**src/rtl/clk_cfg_sequencer.sv**
```systemverilog
// Clock configuration change sequencer: gate cog clock, apply cfg,
// wait for oscillator/PLL settle, then ungate.
module clk_cfg_sequencer #(
  parameter int unsigned GATE_CYCLES   = 4,
  parameter int unsigned SWITCH_CYCLES = 8,
  parameter int unsigned SETTLE_CYCLES = 1600000
) (
  input  logic       clock,
  input  logic       res,
  input  logic [6:0] cfg_req,
  output logic [6:0] cfg_act,
  output logic       clk_en,
  output logic       busy,
  output logic       done
);

  localparam int unsigned MAX_GS =
    (GATE_CYCLES > SWITCH_CYCLES) ? GATE_CYCLES : SWITCH_CYCLES;
  localparam int unsigned MAX_C =
    (MAX_GS > SETTLE_CYCLES) ? MAX_GS : SETTLE_CYCLES;
  localparam int unsigned CW = (MAX_C > 1) ? $clog2(MAX_C) : 1;

  localparam logic [CW-1:0] GATE_LD   = CW'(GATE_CYCLES - 1);
  localparam logic [CW-1:0] SWITCH_LD = CW'(SWITCH_CYCLES - 1);
  localparam logic [CW-1:0] SETTLE_LD = CW'(SETTLE_CYCLES - 1);

  typedef enum logic [1:0] {
    IDLE = 2'd0,
    GATE = 2'd1,
    WAIT = 2'd2
  } state_e;

  state_e        state_q;
  logic [CW-1:0] cnt_q;
  logic [6:0]    cfg_pend_q;
  logic [6:0]    cfg_act_q;
  logic          clk_en_q;
  logic          busy_q;
  logic          done_q;
  logic          new_src_d;
  logic [CW-1:0] wait_ld_d;

  // Only a rising PLLENA/OSCENA needs the long oscillator settle wait.
  always_comb begin
    new_src_d = (cfg_pend_q[6] & ~cfg_act_q[6])
              | (cfg_pend_q[5] & ~cfg_act_q[5]);
    wait_ld_d = new_src_d ? SETTLE_LD : SWITCH_LD;
  end

  always_ff @(posedge clock) begin
    if (res) begin
      state_q    <= IDLE;
      cnt_q      <= '0;
      cfg_pend_q <= 7'h00;
      cfg_act_q  <= 7'h00;
      clk_en_q   <= 1'b1;
      busy_q     <= 1'b0;
      done_q     <= 1'b0;
    end else begin
      done_q <= 1'b0;
      unique case (state_q)
        IDLE: begin
          if (cfg_req != cfg_act_q) begin
            cfg_pend_q <= cfg_req;
            clk_en_q   <= 1'b0;
            busy_q     <= 1'b1;
            cnt_q      <= GATE_LD;
            state_q    <= GATE;
          end
        end
        GATE: begin
          if (cnt_q == '0) begin
            cfg_act_q <= cfg_pend_q;
            cnt_q     <= wait_ld_d;
            state_q   <= WAIT;
          end else begin
            cnt_q <= cnt_q - 1'b1;
          end
        end
        WAIT: begin
          if (cnt_q == '0) begin
            clk_en_q <= 1'b1;
            busy_q   <= 1'b0;
            done_q   <= 1'b1;
            state_q  <= IDLE;
          end else begin
            cnt_q <= cnt_q - 1'b1;
          end
        end
        default: state_q <= IDLE;
      endcase
    end
  end

  assign cfg_act = cfg_act_q;
  assign clk_en  = clk_en_q;
  assign busy    = busy_q;
  assign done    = done_q;

endmodule

```
**config.mk**
```make
export PLATFORM = asap7
export DESIGN_NAME = clk_cfg_sequencer
export DESIGN_NICKNAME = d
export VERILOG_FILES = /design/src/rtl/clk_cfg_sequencer.sv
export SDC_FILE = /design/constraint.sdc
export NUM_CORES = 1
export LEC_CHECK = 0
export BUFFER_PORTS_ARGS = -buffer_cell BUFx4_ASAP7_75t_R
export CORE_ASPECT_RATIO = 2
export CORE_UTILIZATION = 40
export CORNER = WC
export DETAILED_ROUTE_END_ITERATION = 12
export PLACE_DENSITY = 0.58
export SYNTH_ARGS = -nofsm -noshare
export SYNTH_HDL_FRONTEND = slang
export SYNTH_SLANG_ARGS = --single-unit
```
**constraint.sdc**
```tcl
# times in ps, capacitances in fF
create_clock -name clock -period 985 [get_ports clock]
set_input_delay 197 -clock clock [delete_from_list [all_inputs] [get_ports clock]]
set_output_delay 197 -clock clock [all_outputs]
set_load 1 [all_outputs]
```
**Word-level counts from Yosys, hierarchy flattened**

Index checks and enable logic that the tools add are counted.

- Output and inout bits: 10
- Logic and storage cells: 47
- Bits of input ports: 9
- Register bits: 40

- Reduce and logical (&&, ||, !) cells: 10
- Equal/unequal tests: 7
- Muxes and demuxes: 16
- Bitwise operators: 6
- $add $sub $neg: 1

Operators with widths:

| cell | count |
|---|---|
| 2-to-1 mux 21 bit | 4 |
| case mux 21 bit (3 select lines) | 1 |
| logical NOT 21 bit | 1 |
| subtractor 21 x 1 -> 21 bit, second input constant | 1 |
| AND reduction 3 bit | 3 |
| inequality test 2 bit, second input constant | 4 |
| inequality test 7 bit | 1 |
| 2-to-1 mux 2 bit | 3 |
| case mux 2 bit (3 select lines) | 1 |
| 2-to-1 mux 1 bit | 5 |
| case mux 1 bit (2 select lines) | 2 |
| AND reduction 2 bit | 2 |
| inverter 1 bit | 3 |
| nonzero test 3 bit | 1 |
| bitwise AND 1 bit | 2 |
| == test 2 x 1 -> 1 bit, second input constant | 1 |
| == test 2 bit, second input constant | 1 |
| logical NOT 2 bit | 1 |
| nonzero test 2 bit | 1 |
| OR reduction 2 bit | 1 |
| bitwise OR 1 bit | 1 |

**Longest topological paths before layout**

Gate-level depths: netlist of run 1.

- Depth after elaboration: 6
- Depth in mapped cells: 8
- Depth with buffers taken out: 5

**Worst setup path after synthesis of run 1**

OpenSTA, ideal clock, no wires.

- Path kind: input to register
- Start point: input cfg_req[5]
- End point: register cfg_pend_q[5]
- Path buffers: 2
- Library setup time: 27.3 ps
- Stages on the path: 6
- Path slack: 445.5 ps
- Data arrival time: 512.2 ps
- Required time: 957.7 ps
- Cell sequence: XNOR2x2 OR4x1 OAI21x1 BUFx3 OA211x2 BUFx3

- Longest elaborated chain between the ends: 2

Ends and longest elaborated chain:

| what | RTL line | text |
|---|---|---|
| from (decl) | 10 | `input logic [6:0] cfg_req,` |
| inequality test 7 bit | 63 | `if (cfg_req != cfg_act_q) begin` |
| AND reduction 2 bit (no line) | - |  |
| to (signal assigned) | 64 | `cfg_pend_q <= cfg_req;` |
| to (decl) | 35 | `logic [6:0] cfg_pend_q;` |

Parallel ways exist; a longest one is shown, timed or not.
A chain may end at the register's enable or synchronous reset.

**Worst setup path after layout of run 1**

- Start point: register cnt_q[0]
- End point: register cnt_q[19]

- Longest elaborated chain between the ends: 3
- Elaborated cells between the ends (all ways): 7
- Those cells by class: add/sub: 1; eq/ne: 1; mux: 3; reduce/logical: 2

Ends and longest elaborated chain:

| what | RTL line | text |
|---|---|---|
| from (decl) | 34 | `logic [CW-1:0] cnt_q;` |
| from (signal assigned) | 74 | `cnt_q <= wait_ld_d;` |
| from (signal assigned) | 77 | `cnt_q <= cnt_q - 1'b1;` |
| from (signal assigned) | 87 | `cnt_q <= cnt_q - 1'b1;` |
| subtractor 21 x 1 -> 21 bit / logical NOT 21 bit (equally long branches) | - |  |
| 2-to-1 mux 21 bit, or another cell as far along | 81 | `if (cnt_q == '0) begin` |
| case mux 21 bit (3 select lines) / AND reduction 3 bit (equally long branches) | - |  |

Parallel ways exist; a longest one is shown, timed or not. The select of a mux whose other input is x is not followed.

==> results of run 1 <==
cell type report:
type                    count  share of cell area
flip-flops and latches     40              0.3098
clock buffers               8             0.02750
multi-input cells         169              0.5081
well taps                  96             0.07436
inverters                  27             0.03137
repair buffers             18             0.04880
logic make-up after synthesis:
| kind of cell | after synthesis | share of synthesized area |
|---|---|---|
| AOI/OAI and AO/OA | 71 | 0.2619 |
| xor gates and xnor gates | 11 | 0.05037 |
| buffers and inverters | 57 | 0.1207 |
| DFF | 40 | 0.3331 |
| and+or+nand+nor | 87 | 0.2340 |
flip-flops by register name, summed over array words and instances, names as in the netlist:
signal	flops
busy	1
state_q	2
cnt_q	21
clk_en	1
done	1
cfg_pend_q	7
cfg_act	7
cell usage in the layout (no fill, tap or decap), types with 4 or more instances in the layout:
cell,count
AOI21x1_ASAP7_75t_R,8
AO32x1_ASAP7_75t_R,6
INVx1_ASAP7_75t_R,27
OA211x2_ASAP7_75t_R,15
NOR2x1_ASAP7_75t_R,7
BUFx4_ASAP7_75t_R,23
NAND2x1_ASAP7_75t_R,29
AO21x1_ASAP7_75t_R,7
AOI221x1_ASAP7_75t_R,11
AND5x1_ASAP7_75t_R,5
AND2x2_ASAP7_75t_R,12
DFFHQNx1_ASAP7_75t_R,40
XNOR2x2_ASAP7_75t_R,11
AND3x1_ASAP7_75t_R,14
AND4x2_ASAP7_75t_R,5
OAI21x1_ASAP7_75t_R,6
OA21x2_ASAP7_75t_R,9
AND4x1_ASAP7_75t_R,4
critical path, delay by kind of cell, from the launching register on:
| kind | cells | cell delay, ps |
|---|---|---|
| and+or+nand+nor | 3 | 290 |
| DFF | 1 | 113 |
| AOI/OAI and AO/OA | 2 | 110 |
through the flow:
| stage | std cells | hold slack [ps] | total power (uW) | utilization | area (um^2) |
|---|---|---|---|---|---|
| 3_3_place_gp | 350 | 99.44 | 220.6 | 0.4288 | 36.61 |
| 5_1_grt | 358 | 104.1 | 257.6 | 0.4409 | 37.65 |
| 6_report | 358 | 101.5 | 247.1 | 0.4409 | 37.65 |
| 3_5_place_dp | 350 | 99.94 | 221.2 | 0.4288 | 36.61 |
| 2_1_floorplan | 266 | 94.49 | 216.1 | - | 35.02 |
| 4_1_cts | 358 | 100.9 | 248.6 | 0.4409 | 37.65 |
path summary, 6_finish.rpt:
kind | from | endpoint
worst max register to register | cnt_q[0] | cnt_q[19]
worst min-delay path | cnt_q[4] | cnt_q[4]
worst max-delay path | cnt_q[0] | cnt_q[19]
worst min register to register | cnt_q[4] | cnt_q[4]
power by group through the flow:
stage / registers [uW] / clock network (uW) / logic, uW
2_1_floorplan: 77.5 / 0 / 139
3_3_place_gp: 80.0 / 0 / 141
3_5_place_dp: 79.9 / 0 / 141
4_1_cts: 78.2 / 28.6 / 142
5_1_grt: 79.4 / 29.5 / 149
6_report: 78.1 / 28.1 / 141
layer usage:
metal	wire length, um	track usage
M7	0	0
M6	0	0
M5	18	0.02184
M4	24	0.01449
M3	395	0.1661
M2	209	0.1007
==> impl_summary.txt, run 1 <==
----------------------------------------------------
[Power]
  Cell-internal power ... 146.9 uW
  Static leakage ... 0.4359 uW
  Power density over cell area ... 6563 nW/um^2
  Gate power share ... 0.570
  IR Drop Worst-Case VDD ... 1226 uV
  Sw frac ... 0.4039
  Sequential Power Share ... 0.316
  Share of total power in the clock network ... 0.114
  Sw Pwr ... 99.79 uW

[Worst setup path]
  Crit path largest cell delay ... 116 ps
  Worst Setup Start Kind ... register
  Number of cells on the worst reg-to-reg path ... 5
  Data required time at the worst endpoint ... 1060 ps
  CP Class ... register to register
  Cell-by-cell trace of the critical path ... AND5x1 > AND4x2 > AO21x2 > AND2x2 > AOI221x1
  Critical path data arrival time ... 601 ps
  Slowest CP cell ... AND5x1_ASAP7_75t_R
  Max Fanout on Critical Path ... 13
  Register-to-register path setup slack ... 458 ps
  Sort of element at the end of the critical path ... register

[Die]
  Die Y ... 15.23 um
  Initial Utilization ... 0.4102
  Die X-Extent ... 8.616 um
  Placeable core region ... 85.38 um^2
  Area of the die ... 131.2 um^2
  Top-level port count ... 19
  Number of placement rows ... 48

[Min path]
  Path category of the worst min-delay check ... register to register
  Worst hold path depth ... 1

[Logic synthesis]
  Number of distinct library cell variants in the gate-level netlist after synthesis ... 35
  Biggest area contributors in the synthesized netlist ... DFFHQNx1_ASAP7_75t_R, NAND2x1_ASAP7_75t_R, AOI221x1_ASAP7_75t_R
  Most frequent cell after synthesis ... DFFHQNx1_ASAP7_75t_R
  Nets in the synthesized netlist ... 275
  Flip-flop cell with the highest count after synthesis ... DFFHQNx1_ASAP7_75t_R
  Post-Syn Instances ... 266
  Leading post-synthesis cells by instance count ... DFFHQNx1_ASAP7_75t_R, NAND2x1_ASAP7_75t_R, INVx1_ASAP7_75t_R, OA211x2_ASAP7_75t_R, AND3x1_ASAP7_75t_R
  Synth Register Bits ... 40
  Warning count from the yosys run ... 1
  Post-synthesis cell type with the largest combined area ... DFFHQNx1_ASAP7_75t_R
  Synthesized area per cell ... 0.1317 um^2
  Sequential element share of the synthesized area ... 0.3331
  FFs w/ async S/R, synth ... 0
  Post-synthesis cell area ... 35.02 um^2
  Share of the synthesized area in the top cell type ... 0.3331

[Global route]
  Gr usage total ... 0.06371
  Pin count of the biggest net entering global routing ... 27
  Remaining global-route overflow ... 0
  Vias in the first global route ... 2,241
  Global-route wire length before repair ... 1050 um

[Timing]
  Slew Limit Fails ... 0
  Slew at the pin with the worst max-slew slack ... 258.5 ps
  RSZ-0062 raised after global routing ... false
  Top achievable clock speed ... 1.899 GHz
  Post-route clock period utilization ... 0.5347
  Setup TNS after final layout ... 0 ps
  Final worst setup slack ... 458.3 ps
  Clock period minus worst slack ... 526.7 ps
  Finish-stage setup viols ... 0
  Max transition margin ... 0.1923
  Layout Skew ... 4.732 ps
  Final hold violation count ... 0

[Job]
  MaxCap Viol Count ... 0

[Detailed routing]
  Vias per inst ... 6.179
  Count of vias placed by the detailed router ... 2,212
  Final routed DRC violation total ... 0
  Detail Route Antenna Nets ... 0
  Routed WL ... 647 um
  Number of design-rule violations left by the first detailed-router iteration ... 55
  First drt pass iteration count ... 4
  Detail-routed net length per standard cell ... 1.807 um

[Clock network]
  Worst-Skew Late Latency ... 82 ps
  Level count of the clock H-tree ... 2
  Hold_buf cts ... 0
  Clock Path Buffers ... 2
  Number of cells upsized or downsized after cts ... 0
  Number of clock sinks ... 40
  CTS tree ... built
  Number of buffers inserted during clock tree synthesis ... 5
  CTS clk-pin slew, worst paths ... 37 ps
  Root buf cell ... BUFx4_ASAP7_75t_R
  Total setup buffers inserted after CTS ... 0

[Outcome]
  Result of the run ... completed

[Finish]
  Count of antenna diodes in the layout ... 0
  Final Net Count ... 270
  Area used by sequential logic in the layout ... 11.66 um^2
  Area Growth Syn to Fin ... 7.494%
  Number of fill cells ... 445
  Multi-input combinational cell area ... 19.13 um^2
  Share of post-route cells with drive strength above 1 ... 0.3282

[Place]
  Count of input and output buffers ... 18
  Worst setup slack before clock tree synthesis ... 397.1 ps
  Placer Congestion ... 0.5068
  Detailed placement HPWL ... 484.9 um

----------------------------------------------------
No activity file was read; power rests on OpenSTA's default activity.
==> inputs of run 2 (changes only) <==
==> constraint.sdc (replaced) <==
# times in ps, capacitances in fF
create_clock -name clock -period 525 [get_ports clock]
set_input_delay 105 -clock clock [delete_from_list [all_inputs] [get_ports clock]]
set_output_delay 105 -clock clock [all_outputs]
set_load 1 [all_outputs]
==> impl_summary.txt, run 2 (synthesis results as in run 1) <==
----------------------------------------------------
[Power]
  IR Drop Worst-Case VDD ... 2391 uV
  Static leakage ... 0.4470 uW
  Power density over cell area ... 12,110 nW/um^2

[Worst setup path]
  Max Fanout on Critical Path ... 13
  Endpoint of the lowest-slack register-to-register path ... cnt_q[13]
  Number of cells on the worst reg-to-reg path ... 5
  CP Class ... register to register
  Critical path startpoint ... cnt_q[4]
  Worst Setup Start Kind ... register
  Critical path data arrival time ... 550 ps
  Worst reg2reg startpoint ... cnt_q[4]
  Register-to-register path setup slack ... 49 ps
  Data required time at the worst endpoint ... 598 ps
  Sort of element at the end of the critical path ... register

[Finish]
  Final Net Count ... 282
  Area Growth Syn to Fin ... 9.534%
  Commonest cells after routing, fill and taps aside ... DFFHQNx1_ASAP7_75t_R, NAND2x1_ASAP7_75t_R, INVx1_ASAP7_75t_R, BUFx4_ASAP7_75t_R, OA211x2_ASAP7_75t_R
  Most flop-heavy register ... cnt_q
  Share of post-route cells with drive strength above 1 ... 0.3577
  Non-filler instance count after layout ... 370
  Leading cell type in the layout, fill and taps excluded ... DFFHQNx1_ASAP7_75t_R
  Largest register FFs ... 21
  Count of antenna diodes in the layout ... 0

[Place]
  Cells after DPL ... 362
  Count of input and output buffers ... 18
  Detailed placement HPWL ... 522.7 um
  Placer Congestion ... 0.5137

[Clock network]
  Number of buffers inserted during clock tree synthesis ... 5
  Hold_buf cts ... 0
  Total setup buffers inserted after CTS ... 0
  Number of cells upsized or downsized after cts ... 0
  Clock Path Buffers ... 2
  CTS tree ... built
  Level count of the clock H-tree ... 2
  Root buf cell ... BUFx4_ASAP7_75t_R
  Worst-Skew Late Latency ... 83 ps
  CTS clk-pin slew, worst paths ... 37 ps
  Number of clock sinks ... 40

[Detailed routing]
  Detail Route Antenna Nets ... 0
  Count of vias placed by the detailed router ... 2,274
  Final routed DRC violation total ... 0
  First drt pass iteration count ... 2
  Detail-routed net length per standard cell ... 1.827 um
  Routed WL ... 676 um
  Vias per inst ... 6.146
  Number of design-rule violations left by the first detailed-router iteration ... 35

[Timing]
  Max transition margin ... 0.5964
  Post-route worst hold slack ... 70.36 ps
  Slew Limit Fails ... 0
  RSZ-0062 raised after global routing ... false
  Post-route clock period utilization ... 0.9075
  Final hold violation count ... 0
  Slew at the pin with the worst max-slew slack ... 129.2 ps
  Setup TNS after final layout ... 0 ps
  Top achievable clock speed ... 2.099 GHz
  Layout Skew ... 6.242 ps
  Finish-stage setup viols ... 0
  Clock period minus worst slack ... 476.4 ps

[Die]
  Die X-Extent ... 8.616 um
  Top-level port count ... 19
  Die Y ... 15.23 um
  Initial Utilization ... 0.4102
  Number of placement rows ... 48
  Placeable core region ... 85.38 um^2
  Area of the die ... 131.2 um^2

[Global route]
  Pin count of the biggest net entering global routing ... 21
  Global-route wire length before repair ... 1074 um
  Remaining global-route overflow ... 0
  Gr usage total ... 0.06626
  Vias in the first global route ... 2,274

[Outcome]
  Result of the run ... completed

[Min path]
  Sink of the worst hold path ... cnt_q[1]
  Min-delay src ... res
  Path category of the worst min-delay check ... primary input to register
  Worst hold path depth ... 2

[Job]
  MaxCap Viol Count ... 0

----------------------------------------------------
run 2: cell types whose count changed in the layout (fill, tap and decap cells not counted), sizes merged:
cell / before / now
BUF: 26 / 37
INV: 27 / 28
run 2: power breakdown:
group,leakage (uW),internal [uW],total [uW],switching [uW]
combinational,0.325,133,276,143
clock,0.0145,21.8,46.1,24.3
sequential,0.108,119,142,23.5
run 2: cell type report:
type	count	area, um^2
flip-flops and latches	40	11.66
multi-input cells	169	19.13
repair buffers	30	2.726
well taps	96	2.799
fillers	458	47.02
inverters	27	1.181
clock buffers	7	0.7873
clock inverters	1	0.07290
run 2: worst max path at each step:
stage                     to
4_1_cts            cnt_q[13]
3_5_place_dp        cnt_q[0]
2_1_floorplan  cfg_pend_q[5]
6_report           cnt_q[13]
5_1_grt            cnt_q[20]
3_3_place_gp        cnt_q[0]
run 2: metal layers:
metal | wire [um] | vias to the layer above | global-route usage | part of all wire
M1 | - | 943 | - | -
M7 | 0 | - | 0 | 0
M3 | 409 | 66 | 0.1701 | 0.61
M5 | 16 | 0 | 0.02248 | 0.024
M4 | 27 | 15 | 0.01696 | 0.040
M6 | 0 | 0 | 0 | 0
M2 | 221 | 1250 | 0.1063 | 0.33
run 2: through the flow:
stage,utilization,setup WS (ps),total power [uW],instance area (um^2)
final,0.4493,48.58,464.7,38.36
after global routing,0.4493,35.88,483.8,38.36
after CTS,0.4493,49.54,466.5,38.36
after detailed placement,0.4392,50.15,421.6,37.50
after global placement,0.4392,53.43,421.1,37.50
after floorplan,-,77.51,405.0,35.02
run 2: worst max-delay path, cell delays in order, from the launching register on:
cell and delay, ps:
DFFHQNx1_ASAP7_75t_R 99, AND5x1_ASAP7_75t_R 93, AND4x2_ASAP7_75t_R 86, AO21x2_ASAP7_75t_R 66
AND2x2_ASAP7_75t_R 78, AOI221x1_ASAP7_75t_R 40
==> inputs of run 3 (changes only) <==
--- a/config.mk
+++ b/config.mk
@@ -7,6 +7,7 @@
 export LEC_CHECK = 0
 export BUFFER_PORTS_ARGS = -buffer_cell BUFx4_ASAP7_75t_R
 export CORE_ASPECT_RATIO = 2
+export CORE_MARGIN = 1.5
 export CORE_UTILIZATION = 40
 export CORNER = WC
 export DETAILED_ROUTE_END_ITERATION = 12
==> impl_summary.txt, run 3 (synthesis results as in run 1) <==
----------------------------------------------------
[Outcome]
  Result of the run ... completed

[Timing]
  Clock period minus worst slack ... 476.2 ps
  Post-route worst hold slack ... 79.07 ps
  Slew Limit Fails ... 0
  Layout Skew ... 5.912 ps
  Setup TNS after final layout ... 0 ps
  Top achievable clock speed ... 2.100 GHz
  Slew at the pin with the worst max-slew slack ... 143.5 ps
  Finish-stage setup viols ... 0
  Final hold violation count ... 0
  RSZ-0062 raised after global routing ... false
  Post-route clock period utilization ... 0.9070
  Max transition margin ... 0.5516
  Final worst setup slack ... 48.85 ps

[Clock network]
  Clock Path Buffers ... 2
  Total setup buffers inserted after CTS ... 0
  Number of buffers inserted during clock tree synthesis ... 5
  Number of clock sinks ... 40
  CTS clk-pin slew, worst paths ... 41 ps
  Root buf cell ... BUFx4_ASAP7_75t_R
  Number of cells upsized or downsized after cts ... 0
  Level count of the clock H-tree ... 2
  Hold_buf cts ... 0
  Worst-Skew Late Latency ... 84 ps
  CTS tree ... built

[Detailed routing]
  Detail-routed net length per standard cell ... 1.847 um
  Routed WL ... 687 um
  First drt pass iteration count ... 2
  Number of design-rule violations left by the first detailed-router iteration ... 36
  Count of vias placed by the detailed router ... 2,353
  Vias per inst ... 6.325
  Detail Route Antenna Nets ... 0
  Final routed DRC violation total ... 0

[Worst setup path]
  Data required time at the worst endpoint ... 601 ps
  Sort of element at the end of the critical path ... register
  CP top delay family ... simple AND/OR/NAND/NOR gates
  Critical path startpoint ... cnt_q[4]
  Crit path largest cell delay ... 99 ps
  Number of cells on the worst reg-to-reg path ... 5
  Slowest CP cell ... DFFHQNx1_ASAP7_75t_R
  CP Capture Point ... cnt_q[14]
  Worst reg2reg startpoint ... cnt_q[4]
  Register-to-register path setup slack ... 49 ps
  Worst path bufs/invs ... 0
  Worst Setup Start Kind ... register
  Total stage count of the critical path ... 5
  Critical path data arrival time ... 552 ps
  Endpoint of the lowest-slack register-to-register path ... cnt_q[14]
  CP Class ... register to register
  Cell-by-cell trace of the critical path ... AND5x1 > AND4x2 > AO21x2 > AND2x2 > AOI221x1
  Max Fanout on Critical Path ... 13

[Finish]
  Count of antenna diodes in the layout ... 0
  Largest register FFs ... 21
  Area used by sequential logic in the layout ... 11.66 um^2
  Final Net Count ... 284
  Leading cell type in the layout, fill and taps excluded ... DFFHQNx1_ASAP7_75t_R
  Commonest cells after routing, fill and taps aside ... DFFHQNx1_ASAP7_75t_R, NAND2x1_ASAP7_75t_R, INVx1_ASAP7_75t_R, BUFx4_ASAP7_75t_R, OA211x2_ASAP7_75t_R
  Number of fill cells ... 425
  Most flop-heavy register ... cnt_q
  Area Growth Syn to Fin ... 10.99%
  Multi-input combinational cell area ... 19.13 um^2
  Share of post-route cells with drive strength above 1 ... 0.3623

[Place]
  Worst setup slack before clock tree synthesis ... 49.40 ps
  Count of input and output buffers ... 18
  Placer Congestion ... 0.5070
  Detailed placement HPWL ... 532.5 um

[Die]
  Initial Utilization ... 0.4102
  Number of placement rows ... 48
  Top-level port count ... 19
  Die Y ... 16.23 um
  Placeable core region ... 85.38 um^2
  Die X-Extent ... 9.616 um
  Area of the die ... 156.1 um^2

[Global route]
  Gr usage total ... 0.05662
  Vias in the first global route ... 2,262
  Pin count of the biggest net entering global routing ... 18
  Remaining global-route overflow ... 0
  Global-route wire length before repair ... 1111 um

[Power]
  Overall power after layout ... 481.9 uW
  Static leakage ... 0.4582 uW
  IR Drop Worst-Case VDD ... 2729 uV
  Power density over cell area ... 12,400 nW/um^2

[Min path]
  Path category of the worst min-delay check ... primary input to register

[Job]
  MaxCap Viol Count ... 0

----------------------------------------------------
run 3: how the worst min path moves through the flow:
| stage | startpoint | end | slack [ps] | cells past startpoint |
|---|---|---|---|---|
| after global placement | cnt_q[4] | cnt_q[4] | 98 | 1 |
| after detailed placement | cnt_q[4] | cnt_q[4] | 101 | 1 |
| after CTS | cfg_req[4] | cfg_pend_q[4] | 77 | 2 |
| after global routing | cfg_req[4] | cfg_pend_q[4] | 75 | 2 |
| after floorplan | cnt_q[20] | cnt_q[20] | 94 | 1 |
| final | cfg_req[4] | cfg_pend_q[4] | 79 | 2 |
run 3: final cells by class:
type	count	share of cell area
Clock inverter	1	0.001875
Multi-Input combinational cell	169	0.4921
Tap cell	96	0.07202
Inverter	27	0.03038
Clock buffer	7	0.02963
Timing Repair Buffer	32	0.07389
Sequential cell	40	0.3001
run 3: routing by layer:
metal,vias up,global-route usage,wire length [um]
M1,947,-,-
M2,1321,0.1001,226
M3,71,0.1374,408
M4,14,0.01423,36
M5,0,0.01706,16
M6,0,0,0
M7,-,0,0
run 3: metrics by stage:
stage                     utilization  instance area (um^2)  cells
after CTS                      0.4553                 38.87    372
final                          0.4553                 38.87    372
after global placement         0.4409                 37.65    364
after detailed placement       0.4409                 37.65    364
after floorplan                     -                 35.02    266
after global routing           0.4553                 38.87    372
run 3: power by group:
group | switching [uW] | leakage, uW | internal [uW]
sequential | 23.4 | 0.108 | 119
combinational | 144 | 0.327 | 134
clock | 25.8 | 0.0235 | 35.3
total | 193 | 0.458 | 288
